===== src/rtl/load_store_unit_pkg.sv =====
// Shared types for the load/store unit: FSM states and RV32I
// load/store funct3 encodings.
package load_store_unit_pkg;

    typedef enum logic [1:0] {
        IDLE,
        REQ,
        WAIT,
        DONE
    } lsu_state_t;

    typedef enum logic [2:0] {
        lb  = 3'b000,
        lh  = 3'b001,
        lw  = 3'b010,
        lbu = 3'b100,
        lhu = 3'b101
    } L_funct3_t;

    typedef enum logic [2:0] {
        sb = 3'b000,
        sh = 3'b001,
        sw = 3'b010
    } S_funct3_t;

endpackage


===== src/rtl/lsu_align.sv =====
// Byte-lane steering: byte enables, store replication, load
// extraction/extension and legality of funct3/alignment.
module lsu_align
    import load_store_unit_pkg::*;
(
    input  logic [2:0]  funct3,
    input  logic [1:0]  addr_lo,
    input  logic        store,
    input  logic [31:0] wdata,
    input  logic [31:0] rdata,
    output logic [3:0]  be,
    output logic [31:0] wdata_rep,
    output logic [31:0] ldata,
    output logic        illegal
);

    logic [31:0] lane;

    assign lane = rdata >> {addr_lo, 3'b000};

    // Decode size, lanes and extension; unsigned forms exist only for loads
    always_comb begin
        be        = '0;
        wdata_rep = '0;
        ldata     = '0;
        illegal   = 1'b0;
        case (funct3)
            lb, lbu: begin
                be        = 4'b0001 << addr_lo;
                wdata_rep = {4{wdata[7:0]}};
                ldata     = {{24{lane[7] & ~funct3[2]}}, lane[7:0]};
            end
            lh, lhu: begin
                be        = 4'b0011 << addr_lo;
                wdata_rep = {2{wdata[15:0]}};
                ldata     = {{16{lane[15] & ~funct3[2]}}, lane[15:0]};
                illegal   = addr_lo[0];
            end
            lw: begin
                be        = 4'b1111;
                wdata_rep = wdata;
                ldata     = rdata;
                illegal   = |addr_lo;
            end
            default: illegal = 1'b1;
        endcase
        if (store && funct3[2]) begin
            illegal = 1'b1;
        end
    end

endmodule


===== src/rtl/load_store_unit.sv =====
// RV32I load/store unit on a req/gnt/rvalid data port.
// Optional watchdog on REQ/WAIT enabled by LSU_TIMEOUT_EN.
module load_store_unit
    import load_store_unit_pkg::*;
#(
    parameter int ADDR_W         = 32,
    parameter int TIMEOUT_CYCLES = 16
) (
    input  logic              clk,
    input  logic              reset,
    input  logic              req_valid,
    output logic              req_ready,
    input  logic              req_store,
    input  logic [2:0]        req_funct3,
    input  logic [ADDR_W-1:0] req_addr,
    input  logic [31:0]       req_wdata,
    input  logic [4:0]        req_rd,
    output logic              resp_valid,
    output logic              resp_err,
    output logic [31:0]       resp_data,
    output logic [4:0]        resp_rd,
    output logic              resp_we,
    output logic              busy,
    output logic              mem_req,
    output logic              mem_we,
    output logic [ADDR_W-1:0] mem_addr,
    output logic [3:0]        mem_be,
    output logic [31:0]       mem_wdata,
    input  logic              mem_gnt,
    input  logic              mem_rvalid,
    input  logic [31:0]       mem_rdata
);

    lsu_state_t  state;
    logic        store_q;
    logic [2:0]  f3_q;
    logic [1:0]  lo_q;
    logic [4:0]  rd_q;
    logic        idle;

    logic [2:0]  a_f3;
    logic [1:0]  a_lo;
    logic        a_store;
    logic [3:0]  a_be;
    logic [31:0] a_wdata;
    logic [31:0] a_ldata;
    logic        a_illegal;

`ifdef LSU_TIMEOUT_EN
    localparam int CNT_W = $clog2(TIMEOUT_CYCLES + 1);
    localparam logic [CNT_W-1:0] CNT_LAST = CNT_W'(TIMEOUT_CYCLES - 1);
    logic [CNT_W-1:0] cnt;
    logic             expired;
    assign expired = (cnt == CNT_LAST);
`else
    logic unused_tmo;
    assign unused_tmo = ^TIMEOUT_CYCLES;
`endif

    assign idle      = (state == IDLE);
    assign req_ready = idle;
    assign busy      = ~idle;

    // Aligner sees the live request in IDLE, the captured op afterwards
    assign a_f3    = idle ? req_funct3    : f3_q;
    assign a_lo    = idle ? req_addr[1:0] : lo_q;
    assign a_store = idle ? req_store     : store_q;

    lsu_align u_align (
        .funct3    (a_f3),
        .addr_lo   (a_lo),
        .store     (a_store),
        .wdata     (req_wdata),
        .rdata     (mem_rdata),
        .be        (a_be),
        .wdata_rep (a_wdata),
        .ldata     (a_ldata),
        .illegal   (a_illegal)
    );

    // Access FSM with capture registers and registered outputs
    always_ff @(posedge clk) begin
        if (reset) begin
            state      <= IDLE;
            store_q    <= 1'b0;
            f3_q       <= '0;
            lo_q       <= '0;
            rd_q       <= '0;
            mem_req    <= 1'b0;
            mem_we     <= 1'b0;
            mem_addr   <= '0;
            mem_be     <= '0;
            mem_wdata  <= '0;
            resp_valid <= 1'b0;
            resp_err   <= 1'b0;
            resp_data  <= '0;
            resp_rd    <= '0;
            resp_we    <= 1'b0;
`ifdef LSU_TIMEOUT_EN
            cnt        <= '0;
`endif
        end else begin
            resp_valid <= 1'b0;
            resp_err   <= 1'b0;
            resp_data  <= '0;
            resp_rd    <= '0;
            resp_we    <= 1'b0;
            case (state)
                IDLE: begin
                    if (req_valid) begin
                        store_q   <= req_store;
                        f3_q      <= req_funct3;
                        lo_q      <= req_addr[1:0];
                        rd_q      <= req_rd;
                        mem_addr  <= {req_addr[ADDR_W-1:2], 2'b00};
                        mem_be    <= a_be;
                        mem_wdata <= a_wdata;
                        if (a_illegal) begin
                            state      <= DONE;
                            resp_valid <= 1'b1;
                            resp_err   <= 1'b1;
                            resp_rd    <= req_rd;
                        end else begin
                            state   <= REQ;
                            mem_req <= 1'b1;
                            mem_we  <= req_store;
`ifdef LSU_TIMEOUT_EN
                            cnt     <= '0;
`endif
                        end
                    end
                end
                REQ: begin
                    if (mem_gnt) begin
                        mem_req <= 1'b0;
                        mem_we  <= 1'b0;
                        if (store_q) begin
                            state      <= DONE;
                            resp_valid <= 1'b1;
                            resp_rd    <= rd_q;
                        end else begin
                            state <= WAIT;
`ifdef LSU_TIMEOUT_EN
                            cnt   <= '0;
`endif
                        end
                    end
`ifdef LSU_TIMEOUT_EN
                    else if (expired) begin
                        state      <= DONE;
                        mem_req    <= 1'b0;
                        mem_we     <= 1'b0;
                        resp_valid <= 1'b1;
                        resp_err   <= 1'b1;
                        resp_rd    <= rd_q;
                    end else begin
                        cnt <= cnt + CNT_W'(1);
                    end
`endif
                end
                WAIT: begin
                    if (mem_rvalid) begin
                        state      <= DONE;
                        resp_valid <= 1'b1;
                        resp_we    <= 1'b1;
                        resp_data  <= a_ldata;
                        resp_rd    <= rd_q;
                    end
`ifdef LSU_TIMEOUT_EN
                    else if (expired) begin
                        state      <= DONE;
                        resp_valid <= 1'b1;
                        resp_err   <= 1'b1;
                        resp_rd    <= rd_q;
                    end else begin
                        cnt <= cnt + CNT_W'(1);
                    end
`endif
                end
                DONE: state <= IDLE;
                default: state <= IDLE;
            endcase
        end
    end

endmodule


===== config.mk =====
export PLATFORM = asap7
export DESIGN_NAME = load_store_unit
export DESIGN_NICKNAME = d
export VERILOG_FILES = /design/src/rtl/load_store_unit_pkg.sv /design/src/rtl/lsu_align.sv /design/src/rtl/load_store_unit.sv
export SDC_FILE = /design/constraint.sdc
export NUM_CORES = 1
export LEC_CHECK = 0
export BUFFER_PORTS_ARGS = -buffer_cell BUFx2_ASAP7_75t_R
export CAP_MARGIN = 20
export CORE_ASPECT_RATIO = 0.5
export CORE_MARGIN = 1.2
export CORE_UTILIZATION = 45
export CORNER = BC
export CTS_CLUSTER_DIAMETER = 5
export CTS_CLUSTER_SIZE = 10
export DETAILED_ROUTE_END_ITERATION = 7
export PLACE_DENSITY = 0.8
export SETUP_SLACK_MARGIN = 5.0
export SLEW_MARGIN = 10
export SYNTH_ARGS = -nofsm -noshare
export SYNTH_HDL_FRONTEND = slang
export SYNTH_SLANG_ARGS = --single-unit

===== constraint.sdc =====
# times in ps, capacitances in fF
create_clock -name clk -period 310 [get_ports clk]
set_input_delay 46.5 -clock clk [delete_from_list [all_inputs] [get_ports clk]]
set_output_delay 46.5 -clock clk [all_outputs]
set_load 2 [all_outputs]

# Yosys cells after proc, flatten, opt, wreduce, memory -nomap -nowiden
# Cells that the tools add are included.
# op_classes
add_sub_neg,0
div_mod_pow,0
n_mul,0
n_eq_ne,11
mux,33
bitwise,6
reduce_logical,13
shifts,3
order_cmp,0
# op_table
operator,n
case mux 32 bit (3 select lines),2
right shift 32 x 5 -> 16 bit,1
two-way mux 5 bit,5
case mux 5 bit (3 select lines),1
two-way mux 1 bit,13
case mux 4 bit (3 select lines),1
two-way mux 2 bit,5
OR reduction 2 bit,5
"inequality test 2 bit, second input constant",4
case mux 2 bit (4 select lines),1
"== test 3 bit, second input constant",2
case mux 1 bit (3 select lines),2
"== test 2 bit, second input constant",2
NOT 1 bit,4
case mux 1 bit (2 select lines),2
AND reduction 4 bit,1
"<< shifter 1 x 2 -> 4 bit, first input constant",1
"<< shifter 2 x 2 -> 4 bit, first input constant",1
"== test 3 x 1 -> 1 bit, second input constant",1
"== test 3 x 2 -> 1 bit, second input constant",1
zero test 3 bit,1
two-way mux 3 bit,1
AND reduction 3 bit,1
OR reduction 3 bit,1
6 further kinds,7
# totals
register_bits,121
mem_bits_rw,0
word_cells,81
romBits,0
latchBits,0
inputBits,110
output_inout_bits,112
memories,0

# Logic depth before layout (Yosys ltp)
# Gate-level depths: netlist of run 1.
# depth
ltp_word,9
mapped_depth,11
ltp_nobuf,7

# Hierarchy
# Synthesis of run 1 repeated with hierarchy kept, for this count alone.
# hier_totals
cells_unflattened,710
hier_area_um2,89.507
# modules_own_cells
mod,seq_area_each_um2,cells_per_inst,instances,area_per_inst_um2
load_store_unit,35.284,510,1,68.176
lsu_align,0.000,200,1,21.331

# Worst setup path before layout of run 1
# No wires, ideal clock.
# synth_path
path_type,reg2reg
from,reg state[1]
to,reg mem_we
path_slack_ps,72.2
t_arrival_ps,222.8
n_path_buf,2
setup_time_ps,15.1
path_stages_with_launch,10
t_required_ps,294.9
period_less_slack_ps,237.8
cell_sequence,DFFHQNx1 -> BUFx6f -> AND2x4 -> INVx6 -> BUFx12f -> OR3x1 -> AO22x1 -> AOI221x1 -> AND5x1 -> OA21x2
# synth_via
elab_chain_cells,8
elab_cells_between_ends,22
cone_classes,eq/ne: 8; mux: 6; reduce/logical: 8
# synth_rtl
element,line_no,text
start: declaration,load_store_unit.sv:34,lsu_state_t state;
start signal: assignment,load_store_unit.sv:84,state <= IDLE;
start signal: assignment,load_store_unit.sv:119,state <= DONE;
start signal: assignment,load_store_unit.sv:124,state <= REQ;
zero test 2 bit,"load_store_unit.sv:60, load_store_unit.sv:108",
two-way mux 3 bit,load_store_unit.sv:65,assign a_f3 = idle ? req_funct3 : f3_q;
== test 3 x 1 -> 1 bit (tied with other cells),lsu_align.sv:27,case (funct3)
OR reduction 2 bit,lsu_align.sv:27,
case mux 1 bit (3 select lines),lsu_align.sv:27,
two-way mux 1 bit,lsu_align.sv:47,if (store && funct3[2]) begin
inequality test 2 bit (no source line),n/a,
AND reduction 4 bit (no source line),n/a,
end signal: assignment,load_store_unit.sv:126,mem_we <= req_store;
end: declaration,load_store_unit.sv:25,"output logic mem_we,"
# Parallel ways exist; a longest one is shown, timed or not.
# A chain may end at the register's enable or synchronous reset.

# Final worst setup path of run 1
# layout_path
from,reg state[0]
to,reg mem_we
# The elaborated chain is that of the path after synthesis.

==> qor.txt, run 1 <==
number of antenna-violating nets in the routed design: 0
sequential share of the synthesized area: 42.0%
worst path arrival time: 326 ps
CTS Buf Count: 17
CP max-delay cell: AOI221x1
Post-CTS Hold Buffers: 10
Pint: 0.00166 W
DP Wirelength: 1570 um
max-slew violations: 0
post-synth cell types: 34
peak supply drop: 7.38 mV
Setup CP Type: reg -> reg
vias in the first global route: 6473
HP Class: in -> reg
pin count of the biggest net entering global routing: 71
CP endpoint: mem_we$_SDFFE_PP0P_
Clock Latency Late Sink: 63 ps
clock share of power: 31.0%
core area: 182 um^2
measured slew at the worst slew-check pin: 123 ps
Post-Synthesis Cells: 643
Post-CTS Setup Repair Bufs: 0
minimum clock period: 270 ps
Port Buffers: 219
Worst Setup End Kind: flip-flop
grt M4 use: 3.70%
Routability Congestion: 0.572
# Max-Cap Violations: 0
CP Launch Point: state[0]$_SDFFE_PP0P_
diodes inserted: 0
overall power: 0.00244 W
commonest cells after routing, fill and taps aside: 231 x BUFx2, 123 x INVx1, 121 x DFFHQNx1, 53 x OA211x2, 39 x OR2x2
GRT Total Usage: 9.59%
overall via count from detail_route: 6845
CP Cell Sequence: AND2x4, INVx6, OR3x1, NAND2x1, AOI221x1, AND5x1, OA21x2
share of power burned in registers: 32.5%
Psw: 0.000772 W
RR Startpoint: state[0]$_SDFFE_PP0P_
Most used DFF post-synth: DFFHQNx1
CTS clk-pin slew, worst paths: 11 ps
RSZ-0062 raised after global routing: no
H-tree depth: 4
NumNets Final: 968
Slew HR: 61.6%
average cell area after synthesis: 0.131 um^2
Fmax achieved: 3710 MHz
Die H: 12.1 um
leakage power: 65.9 nW
drt wl/cell: 2.24 um
run status: finished, final reports clean
gr busiest metal: M2
Final setup violation count: 0
clock root buffer: BUFx4
WL final: 2100 um
Critical Path Source Type: flip-flop
drt first pass iters: 4
first-pass GRT wire length: 3260 um
I/O Pins: 222
Initial Util: 46.1%
synthesized cell area: 84.1 um^2
CTS Sinks: 121
setup TNS: 0 ps
DRC: 0
ys async rst share: 0%
final worst-path cycle share: 87.0%
CTS tree: built
vias per inst: 7.28
Resized cells post-CTS: 0
Area growth syn-to-layout: 25.8%
clk_skew: 5.10 ps
Max clock buf depth: 2
ratio of cells with drive above 1 in the final layout: 50.6%
worst-case reg-to-reg path depth: 7
WP data required: 366 ps
max incr delay on CP: 56 ps
commonest non-fill, non-tap cell in the layout: BUFx2
synthesized flop and latch total: 121
DRT iter0 DRCs: 231
Comb power frac: 36.5%
worst r2r dst: mem_we$_SDFFE_PP0P_
M3 Use GR: 18.3%
Die Wd: 21.7 um
M2 Use GR: 20.9%
Die Area: 262 um^2
pwr dens: 23000 mW/mm^2
num rows: 35
Crit Path Max Fanout: 26
reg-to-reg slack, setup: 40 ps
Sw Ratio: 31.7%
Fin. Hold Viols: 0
grt ovf: 0
yosys warns: 1
[routing by layer]
metal | routed length (um) | up-vias
M4 | 253 | 162
M6 | 0 | 0
M1 | - | 2626
M2 | 773 | 3518
M3 | 930 | 539
M5 | 147 | 0
M7 | 0 | -
[cell families (layout without fill, tap and decap cells)]
group,count (synthesis),in the layout,synth area share (%)
buffers and inverters,169,395,11.2
other,1,2,0.0520
DFF,121,121,42.0
and+or+nand+nor,162,162,17.6
AOI/OAI and AO/OA,190,190,29.2
[flip-flops by register name, summed over array words and instances (netlist names), 2 cells and up]
signal     flops
state          2
lo_q           2
mem_be         4
mem_wdata     32
resp_data     32
resp_rd        5
rd_q           5
mem_addr      30
f3_q           3
[metrics by stage]
stage	utilization, %	area (um^2)	std cells	hold WS, ps	setup WS (ps)
after floorplan	-	84.1	644	39.2	72.2
after global placement	54.5	99.2	899	40.9	44.5
after detailed placement	54.5	99.2	899	41.4	40.7
after CTS	58.1	106	940	1.90	41.3
after global routing	58.1	106	940	0.152	28.4
final	58.1	106	940	2.97	40.3
[critical path: cells and delay by family (launching register included)]
family / cells / cell delay [ps]
flip-flops: 1 / 40
AND/OR/NAND/NOR: 4 / 123
AO/OA/AOI/OAI: 2 / 72
buffers and inverters: 1 / 20
[how the worst min path moves through the flow]
| stage | from | to | depth (start not counted) |
|---|---|---|---|
| 2_1_floorplan | mem_req$_SDFFE_PP0P_ | mem_req$_SDFFE_PP0P_ | 1 |
| 3_3_place_gp | mem_req$_SDFFE_PP0P_ | mem_req$_SDFFE_PP0P_ | 1 |
| 3_5_place_dp | mem_req$_SDFFE_PP0P_ | mem_req$_SDFFE_PP0P_ | 1 |
| 4_1_cts | req_rd[3] | resp_rd[3]$_SDFF_PP0_ | 2 |
| 5_1_grt | req_rd[3] | resp_rd[3]$_SDFF_PP0_ | 2 |
| 6_report | req_rd[3] | resp_rd[3]$_SDFF_PP0_ | 2 |
[final cells by class]
class,count,area [um^2]
clock buffer,29,5.67
clock inverter,2,0.146
fill,904,76.4
inverter,124,5.50
multi-input combinational,352,39.4
sequential,121,35.3
tap,70,2.04
tie,2,0.0875
timing repair buffer,240,17.7
[power groups by stage]
stage	sequential [W]	combinational, W	clock (W)
after floorplan	0.000804	0.000732	0
after global placement	0.000809	0.000875	0
after detailed placement	0.000809	0.000883	0
after CTS	0.000792	0.000890	0.000756
after global routing	0.000795	0.000930	0.000777
final	0.000792	0.000890	0.000754
[cell usage after synthesis (3+ instances only)]
cell,instances,area share [%]
AO22x1,32,5.0
NAND2x1,34,3.5
AOI211x1,3,0.62
OA21x2,33,4.0
OR4x1,3,0.36
AO221x1,9,1.6
AND2x2,34,3.5
OA211x2,53,7.4
OR3x1,13,1.4
BUFx6f,3,0.52
INVx1,123,6.4
OR2x2,39,4.1
BUFx2,35,3.0
AO32x1,13,1.8
BUFx3,5,0.52
DFFHQNx1,121,42
AND3x1,25,2.6
AOI221x1,26,6.3
AO21x1,14,1.5
NOR2x1,5,0.52
(Power assumes the default switching activity.)
==> run 2: changes to the inputs <==
- CORE_UTILIZATION: 45 -> 25
- PLACE_DENSITY: 0.8 -> 0.54
==> run 2 against run 1 <==
  * Utilization decreased by 24 points
  * Sequential share of layout area shrank 1.5 points
  * First-iteration DRC count down 55%
  * Non-clock buffer count is 2 lower
  * Worst hold slack improved by 2.6 ps
  * Largest power group is now clock
==> qor.txt, run 2 (synthesis results as in run 1) <==
pin count of the biggest net entering global routing: 71
num rows: 47
WL final: 2390 um
GRT Total Usage: 6.58%
run status: finished, final reports clean
NumNets Final: 966
peak supply drop: 8.21 mV
number of antenna-violating nets in the routed design: 0
drt wl/cell: 2.42 um
# Max-Cap Violations: 0
DRT iter0 DRCs: 103
Initial Util: 25.6%
CTS tree: built
Die H: 15.4 um
Die Area: 435 um^2
leakage power: 69.8 nW
H-tree depth: 4
DP Wirelength: 1820 um
Setup WS pre-CTS: 39.6 ps
I/O Pins: 222
worst path arrival time: 323 ps
ratio of cells with drive above 1 in the final layout: 50.5%
CTS clk-pin slew, worst paths: 10 ps
vias in the first global route: 6719
clock root buffer: BUFx8
Crit Path Max Fanout: 26
max-slew violations: 0
first-pass GRT wire length: 3530 um
RSZ-0062 raised after global routing: no
diodes inserted: 0
Port Buffers: 219
setup TNS: 0 ps
WP data required: 361 ps
DRC: 0
vias per inst: 6.94
overall via count from detail_route: 6848
commonest cells after routing, fill and taps aside: 226 x BUFx2, 123 x INVx1, 121 x DFFHQNx1, 53 x OA211x2, 39 x OR2x2
final worst-path cycle share: 87.8%
Slew HR: 62.1%
final setup margin: 38.0 ps
Resized cells post-CTS: 0
Routability Congestion: 0.562
minimum clock period: 272 ps
grt ovf: 0
Critical Path Source Type: flip-flop
pwr dens: 25700 mW/mm^2
core area: 328 um^2
Max clock buf depth: 2
Die Wd: 28.3 um
Fin. Hold Viols: 0
Clock Latency Late Sink: 61 ps
Final setup violation count: 0
biggest regs: mem_wdata (32), resp_data (32), mem_addr (30)
Area growth syn-to-layout: 31.7%
Fmax achieved: 3680 MHz
CTS Sinks: 121
measured slew at the worst slew-check pin: 121 ps
Setup CP Type: reg -> reg
CTS Buf Count: 17
DR WL M4: 141 um
clk_skew: 6.88 ps
commonest non-fill, non-tap cell in the layout: BUFx2
M3 wire len: 1170 um
Worst Setup End Kind: flip-flop
HP Class: in -> reg
DRT M2 WL: 838 um
drt first pass iters: 3
[run 2: cell count changes in the layout (fill, tap and decap cells not counted)]
cell	before	now
CKINVDCx5p33	0	1
INVx5	0	3
INVx3	2	1
BUFx4	1	0
BUFx4f	5	1
BUFx24	2	6
BUFx10	16	0
BUFx16f	0	16
BUFx8	0	1
BUFx2	231	226
BUFx6f	1	2
[run 2: metal layers]
layer / GRT usage, % / up-vias / part of all wire, %
M7: 0 / - / 0
M6: 0 / 0 / 0
M5: 4.04 / 2 / 10
M4: 1.95 / 236 / 5.9
M3: 13.7 / 417 / 49
M2: 12.4 / 3569 / 35
M1: - / 2624 / -
[run 2: where the power goes]
part | switching (W) | total, W | internal, W
clock network | 0.000324 | 0.00116 | 0.000833
registers | 0.0000434 | 0.000793 | 0.000750
logic | 0.000489 | 0.000900 | 0.000411
total | 0.000856 | 0.00285 | 0.00199
[run 2: what timing repair did]
item | in CTS | in global routing
hold buffers | 7 | 0
endpoints found under the hold margin | 7 | 0
setup buffers | 0 | 0
[run 2: path summary, 6_finish.rpt]
| path | startpoint | end | slack (ps) | cells after the start |
|---|---|---|---|---|
| max | state[0]$_SDFFE_PP0P_ | mem_we$_SDFFE_PP0P_ | 38 | 7 |
| min | req_rd[4] | resp_rd[4]$_SDFF_PP0_ | 6 | 2 |
| max reg2reg | state[0]$_SDFFE_PP0P_ | mem_we$_SDFFE_PP0P_ | 38 | 7 |
| min reg2reg | mem_req$_SDFFE_PP0P_ | mem_req$_SDFFE_PP0P_ | 41 | 1 |
[run 2: stage by stage]
stage               cell area [um^2]  hold WS [ps]  std cells  total power (W)  utilization (%)
floorplan                       84.1          39.2        644          0.00154                -
global placement                 101          41.4        948          0.00170             30.7
detailed placement               101          41.7        948          0.00171             30.7
CTS                              111          1.88        987          0.00286             33.7
global route                     111          2.77        987          0.00293             33.7
finish                           111          5.56        987          0.00285             33.7
[run 2: final cells by class]
class	count	area, um^2
inverters	124	5.50
fillers	1569	217
clock buffers	27	8.75
flip-flops and latches	121	35.3
well taps	118	3.44
multi-input cells	352	39.4
tie cells	2	0.0875
repair buffers	238	17.6
clock inverters	5	0.700
[run 2: worst max-delay path, stage by stage, from the launching register on]
cell	delay (ps)
DFFHQNx1	41
AND2x4	30
INVx6	20
OR3x1	26
NAND2x1	35
AOI221x1	55
AND5x1	36
OA21x2	16
==> run 3: changes to the inputs <==
- CORE_MARGIN: 1.2 -> unset
==> run 3 against run 2 <==
  * Worst hold slack got worse by 3.9 ps
  * Critical path type unchanged
  * Setup slack worse by 1.3 ps
  * Non-clock buffer count increased by 2
  * Sequential share of layout area grew 0.13 points
  * Cell area is 0.40% lower
  * Via count down 0.54%
==> qor.txt, run 3 (synthesis results as in run 1) <==
Fin. Hold Viols: 0
Slew HR: 59.1%
HP Class: in -> reg
Fmax achieved: 3660 MHz
GRT Total Usage: 6.74%
CTS Sinks: 121
measured slew at the worst slew-check pin: 131 ps
Initial Util: 25.6%
peak supply drop: 6.67 mV
num rows: 47
worst-case reg-to-reg path depth: 8
max-slew violations: 0
pwr dens: 25400 mW/mm^2
Post-CTS Setup Repair Bufs: 0
DR WL M4: 154 um
commonest cells after routing, fill and taps aside: 230 x BUFx2, 123 x INVx1, 121 x DFFHQNx1, 53 x OA211x2, 39 x OR2x2
core area: 328 um^2
WP data required: 355 ps
Filler Cell Count: 1564
DRT iter0 DRCs: 116
M3 wire len: 1180 um
DP Cell Count: 947
I/O Pins: 222
Routability Congestion: 0.567
Port Buffers: 219
H-tree depth: 4
CP endpoint: mem_wdata[29]$_SDFFE_PP0P_
NumNets Final: 968
CP max-delay cell: AOI221x1
worst path arrival time: 319 ps
clk_skew: 6.86 ps
run status: finished, final reports clean
Critical Path Source Type: flip-flop
drt wl/cell: 2.39 um
number of antenna-violating nets in the routed design: 0
worst r2r dst: mem_wdata[29]$_SDFFE_PP0P_
clock root buffer: BUFx8
overall via count from detail_route: 6811
Worst Setup End Kind: flip-flop
drt first pass iters: 4
Die H: 15.0 um
RR Startpoint: state[0]$_SDFFE_PP0P_
commonest non-fill, non-tap cell in the layout: BUFx2
fin cells: 988
setup TNS: 0 ps
DRC: 0
Multi-input gate area: 39.4 um^2
pin count of the biggest net entering global routing: 71
CTS Buf Count: 17
Resized cells post-CTS: 0
grt ovf: 0
ratio of cells with drive above 1 in the final layout: 50.6%
final core occ: 33.6%
vias per inst: 6.89
Die Wd: 27.9 um
DRT M2 WL: 810 um
WL final: 2360 um
CP Launch Point: state[0]$_SDFFE_PP0P_
# Max-Cap Violations: 0
Setup CP Type: reg -> reg
max incr delay on CP: 42 ps
final worst-path cycle share: 88.2%
Max clock buf depth: 2
CP Cell Sequence: AND2x4, INVx6, OR3x1, AOI221x1, BUFx6f, BUFx6f, NAND2x1, AOI221x1
Final setup violation count: 0
vias in the first global route: 6520
CTS tree: built
final setup margin: 36.7 ps
minimum clock period: 273 ps
Setup WS pre-CTS: 36.5 ps
Die Area: 418 um^2
reg-to-reg slack, setup: 37 ps
register area: 35.3 um^2
diodes inserted: 0
leakage power: 69.5 nW
first-pass GRT wire length: 3520 um
Post-CTS Hold Buffers: 6
biggest regs: mem_wdata (32), resp_data (32), mem_addr (30)
RSZ-0062 raised after global routing: no
Clock Latency Late Sink: 60 ps
CTS clk-pin slew, worst paths: 10 ps
Crit Path Max Fanout: 26
DP Wirelength: 1770 um
Area growth syn-to-layout: 31.2%
-- run 3: changes by cell type in the layout (fill, tap and decap cells not counted), moves of 2 or more --
cell,previous run,this run
BUFx2,226,230
INVx5,3,1
BUFx3,10,6
INVx3,1,3
BUFx6f,2,5
-- run 3: worst min-delay path by stage --
stage	from	end	slack [ps]	cells past startpoint
2_1_floorplan	mem_req$_SDFFE_PP0P_	mem_req$_SDFFE_PP0P_	39	1
3_3_place_gp	mem_req$_SDFFE_PP0P_	mem_req$_SDFFE_PP0P_	42	1
3_5_place_dp	mem_req$_SDFFE_PP0P_	mem_req$_SDFFE_PP0P_	41	1
4_1_cts	req_rd[3]	resp_rd[3]$_SDFF_PP0_	0.2	2
5_1_grt	mem_rdata[3]	resp_data[3]$_SDFF_PP0_	-0.2	2
6_report	mem_rdata[3]	resp_data[3]$_SDFF_PP0_	2	2
-- run 3: report_power, final --
group	internal (W)	switching (W)	leakage, nW	total (W)
logic	0.000415	0.000490	41.1	0.000904
clock network	0.000790	0.000311	8.70	0.00110
registers	0.000750	0.0000438	19.7	0.000794
total	0.00195	0.000844	69.5	0.00280
-- run 3: stage by stage --
step           hold WS, ps  power [W]  instance area (um^2)
2_1_floorplan         39.2    0.00154                  84.1
3_3_place_gp          41.9    0.00171                   101
3_5_place_dp          41.1    0.00171                   101
4_1_cts              0.175    0.00281                   110
5_1_grt             -0.227    0.00287                   110
6_report              1.68    0.00280                   110
-- run 3: area by class of cell --
class                   count  area share [%]
clock buffers              27            7.60
clock inverters             4           0.291
inverters                 124            4.98
multi-input cells         352            35.7
flip-flops and latches    121            32.0
well taps                 118            3.12
tie cells                   2          0.0793
repair buffers            240            16.3
-- run 3: layer usage --
metal	part of all wire (%)	up-vias	track usage (%)
M2	34	3555	12.6
M4	6.5	217	2.50
M5	9.1	0	3.81
M6	0	0	0
M7	0	-	0
M3	50	413	14.1
M1	-	2626	-
-- run 3: critical path: cells and delay by family, from the launching register on --
family / cells / cell delay, ps
buf+inv: 3 / 75
compound gates: 2 / 54
simple gates: 3 / 74
flops: 1 / 40
